<file path="config.mk">
export PLATFORM = asap7
export DESIGN_NAME = cam_frame_tx
export DESIGN_NICKNAME = d
export VERILOG_FILES = /design/src/rtl/cam_frame_tx.sv
export SDC_FILE = /design/constraint.sdc
export NUM_CORES = 1
export LEC_CHECK = 0
export CAP_MARGIN = 40
export CORE_UTILIZATION = 30
export CORNER = TC
export CTS_CLUSTER_SIZE = 40
export DETAILED_ROUTE_END_ITERATION = 8
export DONT_BUFFER_PORTS = 1
export MAX_ROUTING_LAYER = M5
export RECOVER_POWER = 100
export SETUP_SLACK_MARGIN = 5.0
export SYNTH_ARGS = -nofsm -noshare
export SYNTH_HDL_FRONTEND = slang
export SYNTH_SLANG_ARGS = --single-unit
</file>
<file path="constraint.sdc">
# times in ps, capacitances in fF
create_clock -name c -period 295 [get_ports c]
set_input_delay 29.5 -clock c [delete_from_list [all_inputs] [get_ports c]]
set_output_delay 29.5 -clock c [all_outputs]
set_load 2 [all_outputs]
</file>
<file path="src/rtl/cam_frame_tx.sv">
// cam_frame_tx: synthetic imager that emits framed 40-bit LVDS-style words (sync code + 4 pixel lanes).
// The FSM and counters describe the word due next; the output register lags them by one edge.
module cam_frame_tx #(
   parameter int          LINE_WORDS  = 320,
   parameter int          LINES       = 1024,
   parameter int          HBLANK      = 16,
   parameter int          VBLANK      = 64,
   parameter logic [7:0]  SYNC_FS     = 8'hAA,
   parameter logic [7:0]  SYNC_LS     = 8'h2A,
   parameter logic [7:0]  SYNC_IMG    = 8'h35,
   parameter logic [7:0]  SYNC_LE     = 8'h0A,
   parameter logic [7:0]  SYNC_FE     = 8'hCA,
   parameter logic [7:0]  SYNC_BL     = 8'h15,
   parameter logic [7:0]  TRAIN       = 8'h3A,
   parameter bit          INVERT_DATA = 1'b0
) (
   input  logic        c,
   input  logic        rst_n,
   input  logic        en,
   input  logic [1:0]  pattern_sel,
   output logic [39:0] rxd,
   output logic        busy,
   output logic [15:0] frame_cnt
);
   localparam int WW = LINE_WORDS > 1 ? $clog2(LINE_WORDS) : 1;
   localparam int RW = LINES > 1 ? $clog2(LINES) : 1;
   localparam int BW = $clog2((HBLANK > VBLANK ? HBLANK : VBLANK) + 1);
   localparam logic [WW-1:0] W_LAST = WW'(LINE_WORDS - 1);
   localparam logic [RW-1:0] R_LAST = RW'(LINES - 1);
   localparam logic [BW-1:0] H_LAST = BW'(HBLANK - 1);
   localparam logic [BW-1:0] V_LAST = BW'(VBLANK - 1);
   localparam logic [31:0] INV_MASK  = {32{INVERT_DATA}};
   localparam logic [31:0] IDLE_DATA = {4{TRAIN}} ^ INV_MASK;

   typedef enum logic [1:0] {IDLE, ACTIVE, HBL, VBL} state_t;

   state_t          r_state;
   logic [WW-1:0]   r_word;
   logic [RW-1:0]   r_row;
   logic [BW-1:0]   r_blank;
   logic [1:0]      r_pat;
   logic [7:0]      r_snap;
   logic            w_last_word;
   logic            w_last_row;
   logic            w_start;
   logic [7:0]      w_sync;
   logic [7:0]      w_col;
   logic [7:0]      w_row;
   logic [31:0]     w_data;

   assign w_last_word = r_word == W_LAST;
   assign w_last_row  = r_row == R_LAST;
   assign w_start     = en && (r_state == IDLE || (r_state == VBL && r_blank == V_LAST));
   assign w_sync      = r_word == '0 ? (r_row == '0 ? SYNC_FS : SYNC_LS) :
                        w_last_word  ? (w_last_row ? SYNC_FE : SYNC_LE) : SYNC_IMG;

   // Pixel values are taken mod 256, so column and row are folded to 8 bits up front.
   always_comb begin
      w_data = '0;
      w_col  = '0;
      w_row  = 8'(r_row);
      for (int i = 0; i < 4; i++) begin
         w_col = 8'({r_word, 2'(i)});
         w_data[8*i +: 8] = r_pat == 2'd0 ? w_col + w_row :
                            r_pat == 2'd1 ? {8{w_col[0] ^ w_row[0]}} :
                            r_pat == 2'd2 ? 8'h80 : r_snap;
      end
   end

   always_ff @(posedge c) begin
      if (!rst_n) begin
         r_state   <= IDLE;
         r_word    <= '0;
         r_row     <= '0;
         r_blank   <= '0;
         r_pat     <= '0;
         r_snap    <= '0;
         rxd       <= {SYNC_BL, IDLE_DATA};
         busy      <= 1'b0;
         frame_cnt <= '0;
      end else begin
         rxd  <= r_state == ACTIVE ? {w_sync, w_data ^ INV_MASK} : {SYNC_BL, IDLE_DATA};
         busy <= r_state != IDLE;
         if (r_state == ACTIVE && w_last_word && w_last_row)
            frame_cnt <= frame_cnt + 1'b1;
         if (w_start) begin
            r_pat  <= pattern_sel;
            r_snap <= frame_cnt[7:0];
         end
         case (r_state)
            IDLE: if (en) r_state <= ACTIVE;
            ACTIVE: begin
               if (w_last_word) begin
                  r_word  <= '0;
                  r_state <= w_last_row ? VBL : HBL;
                  if (w_last_row) r_row <= '0;
               end else begin
                  r_word <= r_word + 1'b1;
               end
            end
            HBL: begin
               if (r_blank == H_LAST) begin
                  r_blank <= '0;
                  r_row   <= r_row + 1'b1;
                  r_state <= ACTIVE;
               end else begin
                  r_blank <= r_blank + 1'b1;
               end
            end
            VBL: begin
               if (r_blank == V_LAST) begin
                  r_blank <= '0;
                  r_state <= en ? ACTIVE : IDLE;
               end else begin
                  r_blank <= r_blank + 1'b1;
               end
            end
            default: r_state <= IDLE;
         endcase
      end
   end
endmodule

</file>
# Word level (Yosys, flattened, before mapping)
# Index checks and enable logic that the tools add are counted.
[totals]
ff_bits = 95
input_bits = 5
word_cells = 73
[op_classes]
add_sub_neg = 8
n_eq_ne = 14
n_mux = 26
bitwise = 1
reduce_logical = 15
[op_table]
columns = ["cell", "n"]
rows = [
  ["two-way mux 8 bit", 11],
  ["adder 8 bit", 4],
  ["two-way mux 10 bit", 3],
  ["case mux 10 bit (2 select lines)", 1],
  ["adder 16 x 1 -> 16 bit, second input constant", 1],
  ["two-way mux 7 bit", 2],
  ["case mux 7 bit (2 select lines)", 1],
  ["adder 10 x 1 -> 10 bit, second input constant", 1],
  ["== test 10 bit, second input constant", 1],
  ["logical NOT 10 bit", 1],
  ["adder 9 x 1 -> 9 bit, second input constant", 1],
  ["== test 9 bit, second input constant", 1],
  ["logical NOT 9 bit", 1],
  ["two-way mux 9 bit", 1],
  ["two-way mux 2 bit", 4],
  ["!= test 2 bit, second input constant", 4],
  ["case mux 2 bit (4 select lines)", 1],
  ["AND reduction 4 bit", 2],
  ["adder 7 x 1 -> 7 bit, second input constant", 1],
  ["== test 7 x 4 -> 1 bit, second input constant", 1],
  ["== test 7 x 6 -> 1 bit, second input constant", 1],
  ["== test 2 bit, second input constant", 3],
  ["nonzero test 2 bit", 3],
  ["== test 2 x 1 -> 1 bit, second input constant", 2],
  ["7 further kinds", 12],
]

# Depth between registers and ports, before layout
# Gate-level depths: netlist (run 1).
[depth]
ltp_word = 4
ltp_mapped = 10
ltp_nobuf = 9

# Least setup slack after synthesis (run 1)
# No wires, ideal clock.
[synth_path]
kind = "register -> register"
start = "register r_row[2]"
end = "register frame_cnt[13]"
setup_time_ps = 20.2
t_arrival_ps = 320.7
required_time_ps = 274.8
setup_slack_ps = -45.9
stages_incl_launch_ff = 8
period_less_slack_ps = 340.9
path_cell_list = "DFFHQNx1 > OR4x1 > OR3x1 > OR5x1 > BUFx6f > OR3x1 > OAI21x1 > AND3x2"
[synth_via]
elab_chain_cells = 2
[synth_rtl]
columns = ["item", "line_no", "rtl"]
rows = [
  ["from (decl)", "39", "logic [RW-1:0] r_row;"],
  ["from (signal assigned)", "104", "r_row <= r_row + 1'b1;"],
  ["== test 10 bit", "52", "assign w_last_row = r_row == R_LAST;"],
  ["logical AND 1 bit", "84", "if (r_state == ACTIVE && w_last_word && w_last_row)"],
  ["to (signal assigned)", "85", "frame_cnt <= frame_cnt + 1'b1;"],
  ["to (decl)", "23", "output logic [15:0] frame_cnt"],
]
# Every way passes these cells.
# A chain may end at the register's enable or synchronous reset.

# Worst setup path after layout (run 1)
[layout_path]
start = "register r_row[2]"
end = "register frame_cnt[6]"
# The elaborated chain is that of the path after synthesis.

==> results of run 1 <==
-- Yosys cell counts, drive strengths merged --
master  instances  area share (%)
DFFHQN         90              39
INV            78             5.0
AO21           40             5.1
NAND2          35             4.5
AND2           34             4.5
BUF            32             3.9
AND3           27             3.5
XNOR2          27             6.6
OR3            26             3.4
OAI21          21             3.6
OR2            20             2.6
OA211          18             3.1
OA21           17             2.5
NOR2           13             1.7
OR4            13             1.9
XOR2            8             1.9
AND4            7             1.0
AOI21           7             1.2
MAJ             6             1.2
OR5             5            0.86
AO32            4            0.69
FA              4             1.2
NOR3            2            0.47
AO211           1            0.34
AO221           1            0.21
AOI221          1            0.30
OAI22           1            0.21
-- cells in the final DEF, fill, tap and decap left out, drive strengths merged --
master / n
AND2: 34
AND3: 27
AND4: 7
AO21: 40
AO211: 1
AO221: 1
AO32: 4
AOI21: 7
AOI221: 1
BUF: 143
DFFHQN: 90
FA: 4
INV: 78
MAJ: 6
NAND2: 35
NOR2: 13
NOR3: 2
OA21: 17
OA211: 18
OAI21: 21
OAI22: 1
OR2: 20
OR3: 26
OR4: 13
OR5: 5
XNOR2: 27
XOR2: 8
-- cell families (layout without fill, tap and decap cells) --
| kind of cell | Yosys count | after routing |
|---|---|---|
| XOR/XNOR | 35 | 35 |
| AND/OR/NAND/NOR | 182 | 182 |
| buffers and inverters | 110 | 221 |
| flip-flops | 90 | 90 |
| AO/OA/AOI/OAI | 111 | 111 |
| adder cells (fa/ha/maj) | 10 | 10 |
-- repair_timing --
| item | CTS | global route |
|---|---|---|
| hold endpoints to repair | 57 | 42 |
| hold buffers | 37 | 1 |
| cloned | 2 | 0 |
| setup buffers | 12 | 18 |
| resized for setup | 11 | 9 |
| endpoints found under the setup margin | 33 | 49 |
| pin swaps | 37 | 28 |
-- power groups by stage --
stage	clock network, W	logic, W	registers [W]
finish	0.000295	0.0000717	0.000377
floorplan	0	0.0000631	0.000390
detailed placement	0	0.0000672	0.000392
global placement	0	0.0000671	0.000392
global route	0.000310	0.0000753	0.000377
CTS	0.000298	0.0000722	0.000377
-- metrics by stage --
step	TNS, ps	power [W]	hold WS (ps)	area [um2]
floorplan	-447.8	0.0004535	48.90	68.28
global placement	-264.7	0.0004590	35.34	74.29
detailed placement	-306.1	0.0004592	35.23	74.29
CTS	-202.9	0.0007470	-40.33	81.01
global route	-375.0	0.0007622	-39.43	82.38
finish	-190.0	0.0007436	-36.23	82.38
-- layout make-up --
type,count,share of cell area [%]
multi-input cells,338,43.63
well taps,110,3.894
clock buffers,16,3.150
inverters,78,4.195
repair buffers,127,13.26
flip-flops and latches,90,31.88
-- worst max-delay path, delay by kind of cell (launching register included) --
family / cells / cell delay, ps
buffers and inverters: 1 / 21
xor gates and xnor gates: 1 / 15
DFF: 1 / 63
and+or+nand+nor: 5 / 205
-- worst max-delay path by stage --
stage               slack [ps]  cells past startpoint            end
floorplan                  -41                      7  frame_cnt[13]
global placement           -26                      7  frame_cnt[10]
detailed placement         -28                      7  frame_cnt[10]
CTS                        -20                      7  frame_cnt[15]
global route               -29                      7   frame_cnt[6]
finish                     -21                      7   frame_cnt[6]
-- layer usage --
metal / global-route usage [%] / vias up / share of wire [%]
M2: 11.84 / 2578 / 36
M7: - / - / 0
M5: 1.738 / 0 / 3.0
M3: 13.51 / 181 / 54
M6: - / 0 / 0
M4: 2.156 / 52 / 7.3
M1: - / 1955 / -
-- state kept, by name, summed over array words and instances, names as in the netlist --
signal     cells
r_blank        7
frame_cnt     16
rxd           35
r_word         9
r_state        2
r_snap         8
busy           1
r_row         10
r_pat          2
==> flow_summary.yaml, run 1 <==
logic_synthesis:
  synth-compound-area-share_pct: 17.32
  ys_warn_count: 1
  synth_area_um2: 68.10
  syn-mean-instance-area_um2: 0.1266
  syn-instance-count: 538
  synth_cell_type_count: 34
  yosys.area_share.adder_pct: 2.355
  synth_comb_area_leader: "simple AND/OR/NAND/NOR gates"
  syn-num-nets: 547
  synth-xor-area-share_pct: 8.435
  ys_seq_elements: 90
  yosysSeqAreaShare_pct: 38.54
  synth-simple-area-share_pct: 24.45
placed_design:
  placed_cells: 676
  io_buffer_count: 0
  dp_hpwl_mm: 1.055
  place_ws_ps: -28.17
  routabilityCongestion: 0.6165
pwr:
  combPwrFrac_pct: 9.6
  seq_power_share_pct: 50.6
  sw_frac_of_total_pct: 22.41
  p_int_w: 0.0005769
  power_density_nw_per_um2: 9026
  ir_drop_mv: 3.618
  p_switching_w: 0.0001666
  leakagePower_nw: 89.71
  power.share.clock_pct: 39.7
critical_path:
  cp_slowest_cell: "DFFHQNx2"
  cp_cell_sequence: "OR4x1, OR3x1, BUFx3, OR5x1, OR4x1, XNOR2x1, AND2x2"
  crit_fanout: 5
  path_common_cell: "OR4x1"
  start_kind: "flop"
  timing.rr.end: "frame_cnt[6]"
  r2r_cells: 7
  worstSetupPathType: "flop to flop"
  max_stage_delay_ps: 63
  crit_arrival_ps: 371
  crit_path_end_kind: "flop"
  r2r_setup_slack_ps: -21
  r2r_start: "r_row[2]"
  crit_path_start: "r_row[2]"
  cp.required_ps: 349
sta:
  whs_ps: -36.23
  fmax_ghz: 3.163
  slew_violations: 0
  hold_violations: 42
  setup_violations: 22
  period_needed_ps: 316.1
  skew_ps: 4.613
  finalCritPeriodShare_pct: 107.2
  max-slew-margin-rel_pct: 66.95
  finalWorstSetupSlack_ps: -21.12
  worst_pin_slew_ps: 105.8
  rsz0062_at_grt: "true"
detailed_routing:
  wl_m2_um: 504
  wirelength_mm: 1.417
  via_per_inst: 6.279
  drcViolationCount: 0
  m4WireLength_um: 104
  first_pass_iters: 4
  dr_wl_m3_um: 765
  wl_per_cell_um: 1.867
  drt_iter0_markers: 110
  routed-via-count: 4766
  ant_nets: 0
layout:
  post-route-util_pct: 36.95
  n_antenna_cell: 0
  multi_input_area_um2: 35.94
  syn2layout_area_growth_pct: 20.96
  finalNetCount: 653
  layout.cells.non_filler: 759
  seqCellArea_um2: 26.26
  fillers: 1067
  layout-drive-gt1-share_pct: 42.06
clock_network:
  clock_sinks: 90
  cts_root_buf: "BUFx4"
  clock_latency_ps: 66
  clkTransAtPathRegs_ps: 27
  numCtsBuffers: 9
  cts_tree: "built"
  htreeDepth: 3
  clockBufferDepth: 2
global_route:
  overflow: 0
  grt_pass1_vias: 4664
  grt_max_degree: 61
  grt_pass1_wl_mm: 2.245
  grtUsageTotal_pct: 7.874
floorplanning:
  start_util_pct: 30.55
  core_um2: 222.9
  dieArea_um2: 291.2
  rows: 55
  die_x_um: 17.07
  die_y_um: 17.07
  io_pins: 62
hold_path:
  hold_class: "input port to flop"
  hold_end: "frame_cnt[0]"
  hp-start: "rst_n"
  worstHoldPathCells: 1
status:
  status: "complete, but fails checks"
  violations: "hold timing, setup timing"
flow_run:
  cap_violations: 0
Power figures use the tool's default switching activity.
==> run 2: changes to the inputs <==
Settings changed: MAX_ROUTING_LAYER M5 to not set, SKIP_CTS_REPAIR_TIMING set to 1.
==> run 2 against run 1 <==
Largest power group unchanged. First-iteration DRC count is 30% lower. Routed wire length is 4.3% lower. Flip-flop and latch count stayed put. Hold slack worse by 0.71 ps. Setup slack worse by 4.2 ps. Via count is 0.71% lower. Register-to-register slack worse by 4 ps. The flow still finishes with violations (hold timing, setup timing). Fmax is 1.3% lower. Critical endpoint is now frame_cnt[10].
==> flow_summary.yaml, run 2 (synthesis gave the netlist of run 1 again) <==
layout:
  multi_input_area_um2: 36.06
  final_common_cell: "DFFHQNx1"
  fillers: 1085
  final_cell_mix: "DFFHQNx1, INVx1, BUFx3"
  top_regs: "rxd: 35 flops, frame_cnt: 16 flops, r_row: 10 flops"
  largest_reg_flops: 35
  n_antenna_cell: 0
  layout-drive-gt1-share_pct: 40.98
  seqCellArea_um2: 26.27
  finalNetCount: 636
  post-route-util_pct: 36.16
  syn2layout_area_growth_pct: 18.37
  largest-register: "rxd"
clock_network:
  htreeDepth: 3
  cts_root_buf: "BUFx4"
  cts_tree: "built"
  numCtsBuffers: 9
  clock_latency_ps: 65
  clkTransAtPathRegs_ps: 27
  clockBufferDepth: 2
  clock_sinks: 90
sta:
  whs_ps: -36.94
  skew_ps: 4.219
  fmax_ghz: 3.122
  finalCritPeriodShare_pct: 108.6
  setup_tns_ps: -271.3
  period_needed_ps: 320.3
  setup_violations: 22
  max-slew-margin-rel_pct: 66.26
  slew_violations: 0
  hold_violations: 43
  rsz0062_at_grt: "true"
  finalWorstSetupSlack_ps: -25.30
  worst_pin_slew_ps: 108.0
detailed_routing:
  dr_wl_m3_um: 730
  first_pass_iters: 4
  wl_m2_um: 486
  ant_nets: 0
  wirelength_mm: 1.356
  via_per_inst: 6.377
  routed-via-count: 4732
  drt_iter0_markers: 77
  m4WireLength_um: 100
  drcViolationCount: 0
  wl_per_cell_um: 1.827
critical_path:
  path_common_cell: "OR5x1"
  cp.required_ps: 358
  crit_arrival_ps: 384
  crit_fanout: 11
  critPathBufInv: 1
  crit_path_start: "r_row[2]"
  crit_path_end_kind: "flop"
  worstSetupPathType: "flop to flop"
  cp_top_family: "simple AND/OR/NAND/NOR gates"
  cp_cell_sequence: "OR4x1, OR3x1, OR5x1, BUFx6f, OR5x1, XNOR2x1, AND2x2"
  r2r_start: "r_row[2]"
  max_stage_delay_ps: 64
  start_kind: "flop"
  cp_slowest_cell: "DFFHQNx2"
status:
  violations: "hold timing, setup timing"
  status: "complete, but fails checks"
floorplanning:
  dieArea_um2: 291.2
  io_pins: 62
  die_y_um: 17.07
  rows: 55
  start_util_pct: 30.55
  core_um2: 222.9
  die_x_um: 17.07
placed_design:
  dp_hpwl_mm: 1.044
  place_ws_ps: -27.86
  routabilityCongestion: 0.5559
  io_buffer_count: 0
global_route:
  overflow: 0
  grt_pass1_vias: 4317
  grt_pass1_wl_mm: 2.057
  grtUsageTotal_pct: 5.546
  grt_max_degree: 61
pwr:
  ir_drop_mv: 4.018
  total_power_w: 0.0007230
  leakagePower_nw: 85.42
  power_density_nw_per_um2: 8969
flow_run:
  cap_violations: 0
hold_path:
  hold_class: "input port to flop"
  hp-start: "rst_n"
[run 2: final timing paths]
| kind | end | slack [ps] | depth (start not counted) |
|---|---|---|---|
| max | frame_cnt[10] | -25 | 7 |
| min | frame_cnt[1] | -37 | 1 |
| min reg2reg | frame_cnt[14] | 69 | 2 |
| max reg2reg | frame_cnt[10] | -25 | 7 |
[run 2: cell type report]
type                            instances  area share (%)
Multi-Input combinational cell        338           44.73
Sequential cell                        90           32.59
Timing Repair Buffer                  110           11.48
Inverter                               78           4.268
Tap cell                              110           3.979
Clock buffer                           15           2.858
Clock inverter                          1         0.09043
[run 2: stage by stage]
stage	cell area (um2)	hold slack (ps)	std cells
final	80.61	-36.94	742
after global routing	80.61	-41.02	742
after CTS	76.66	-39.55	692
after detailed placement	74.29	35.84	676
after global placement	74.29	35.23	676
after floorplan	68.28	48.90	538
[run 2: per-layer routing]
layer / vias up / global-route usage, % / part of all wire, %
M6: 0 / 0 / 0.22
M4: 50 / 2.224 / 7.4
M3: 181 / 12.15 / 54
M5: 2 / 1.328 / 2.6
M1: 1923 / - / -
M2: 2576 / 11.13 / 36
M7: - / 0 / 0
[run 2: power by group]
group / switching (W) / internal (W) / leakage (nW)
registers: 0.00000621 / 0.000371 / 19.9
clock network: 0.000122 / 0.000153 / 3.23
logic: 0.0000392 / 0.0000318 / 62.3
total: 0.000167 / 0.000556 / 85.4
==> run 3: changes to the inputs <==
==> constraint.sdc (replaced) <==
# times in ps, capacitances in fF
create_clock -name c -period 295 [get_ports c]
set_input_delay 59 -clock c [delete_from_list [all_inputs] [get_ports c]]
set_output_delay 59 -clock c [all_outputs]
set_load 2 [all_outputs]
==> run 3 against run 2 <==
The run still ends with hold timing, setup timing unresolved. Cell count is 2.7% lower. Combinational power is 3.0% lower. Critical path type unchanged. Global-route usage did not move.
==> flow_summary.yaml, run 3 (synthesis gave the netlist of run 1 again) <==
floorplanning:
  io_pins: 62
  die_x_um: 17.07
  core_um2: 222.9
  start_util_pct: 30.55
  rows: 55
  die_y_um: 17.07
  dieArea_um2: 291.2
sta:
  skew_ps: 4.436
  max-slew-margin-rel_pct: 66.28
  slew_violations: 0
  finalCritPeriodShare_pct: 108.5
  rsz0062_at_grt: "true"
  worst_pin_slew_ps: 107.9
  fmax_ghz: 3.126
  finalWorstSetupSlack_ps: -24.94
  period_needed_ps: 319.9
  setup_violations: 21
  hold_violations: 10
  whs_ps: -7.080
layout:
  post-route-util_pct: 35.51
  syn2layout_area_growth_pct: 16.23
  final_cell_mix: "DFFHQNx1, INVx1, BUFx3"
  finalNetCount: 616
  final_common_cell: "DFFHQNx1"
  top_regs: "rxd: 35 flops, frame_cnt: 16 flops, r_row: 10 flops"
  layout.cells.non_filler: 722
  stdcell_area_um2: 79.15
  largest_reg_flops: 35
  largest-register: "rxd"
  layout-drive-gt1-share_pct: 39.05
  n_antenna_cell: 0
hold_path:
  hold_class: "input port to flop"
  worstHoldPathCells: 1
status:
  status: "complete, but fails checks"
  violations: "hold timing, setup timing"
clock_network:
  clkTransAtPathRegs_ps: 27
  clock_sinks: 90
  cts_root_buf: "BUFx4"
  cts_tree: "built"
  htreeDepth: 3
  numCtsBuffers: 9
  clock_latency_ps: 65
  clockBufferDepth: 2
global_route:
  overflow: 0
  grt_max_degree: 61
  grt_pass1_wl_mm: 2.057
  grtUsageTotal_pct: 5.546
  grt_pass1_vias: 4317
detailed_routing:
  via_per_inst: 6.391
  wl_per_cell_um: 1.849
  drcViolationCount: 0
  wirelength_mm: 1.335
  first_pass_iters: 4
  routed-via-count: 4614
  drt_iter0_markers: 67
  ant_nets: 0
placed_design:
  io_buffer_count: 0
  place_ws_ps: -27.86
  placed_area_um2: 74.29
  dp_hpwl_mm: 1.044
  routabilityCongestion: 0.5559
  placed_cells: 676
critical_path:
  crit_arrival_ps: 383
  crit_path_end_kind: "flop"
  cp.required_ps: 358
  worstSetupPathType: "flop to flop"
  r2r_cells: 7
  start_kind: "flop"
  crit_fanout: 11
pwr:
  leakagePower_nw: 83.05
  ir_drop_mv: 3.944
  power_density_nw_per_um2: 9098
flow_run:
  cap_violations: 0
run 3: critical path, cell delays in order, from the launching register on:
cell	delay, ps
DFFHQNx2	64
OR4x1	40
OR3x1	40
OR5x1	52
BUFx6f	25
OR5x1	51
XNOR2x1	23
AND2x2	21
run 3: layer usage:
layer	global-route usage (%)	routed length, um
M2	11.13	483
M7	0	0
M6	0	0
M3	12.15	714
M4	2.224	102
M5	1.328	34
run 3: area by class of cell:
cell class,instances,area (um2)
fill,1081,143.8
multi-input combinational,338,36.06
sequential,90,26.27
timing repair buffer,90,7.800
inverter,78,3.441
tap,110,3.208
clock buffer,15,2.304
clock inverter,1,0.07290
run 3: path summary, 6_finish.rpt:
kind	startpoint	to	slack, ps
max reg2reg	r_row[2]	frame_cnt[10]	-25
min	rst_n	frame_cnt[1]	-7
min reg2reg	frame_cnt[14]	frame_cnt[14]	69
max	r_row[2]	frame_cnt[10]	-25
run 3: metrics by stage:
stage | TNS (ps) | power (W)
floorplan | -447.8 | 0.0004535
global placement | -262.4 | 0.0004590
detailed placement | -335.3 | 0.0004594
CTS | -384.0 | 0.0007219
global route | -499.4 | 0.0007378
finish | -263.9 | 0.0007201
run 3: report_power, final:
part | total [W] | switching (W) | internal [W]
logic | 0.0000690 | 0.0000387 | 0.0000302
registers | 0.000377 | 0.00000615 | 0.000371
clock network | 0.000274 | 0.000121 | 0.000153
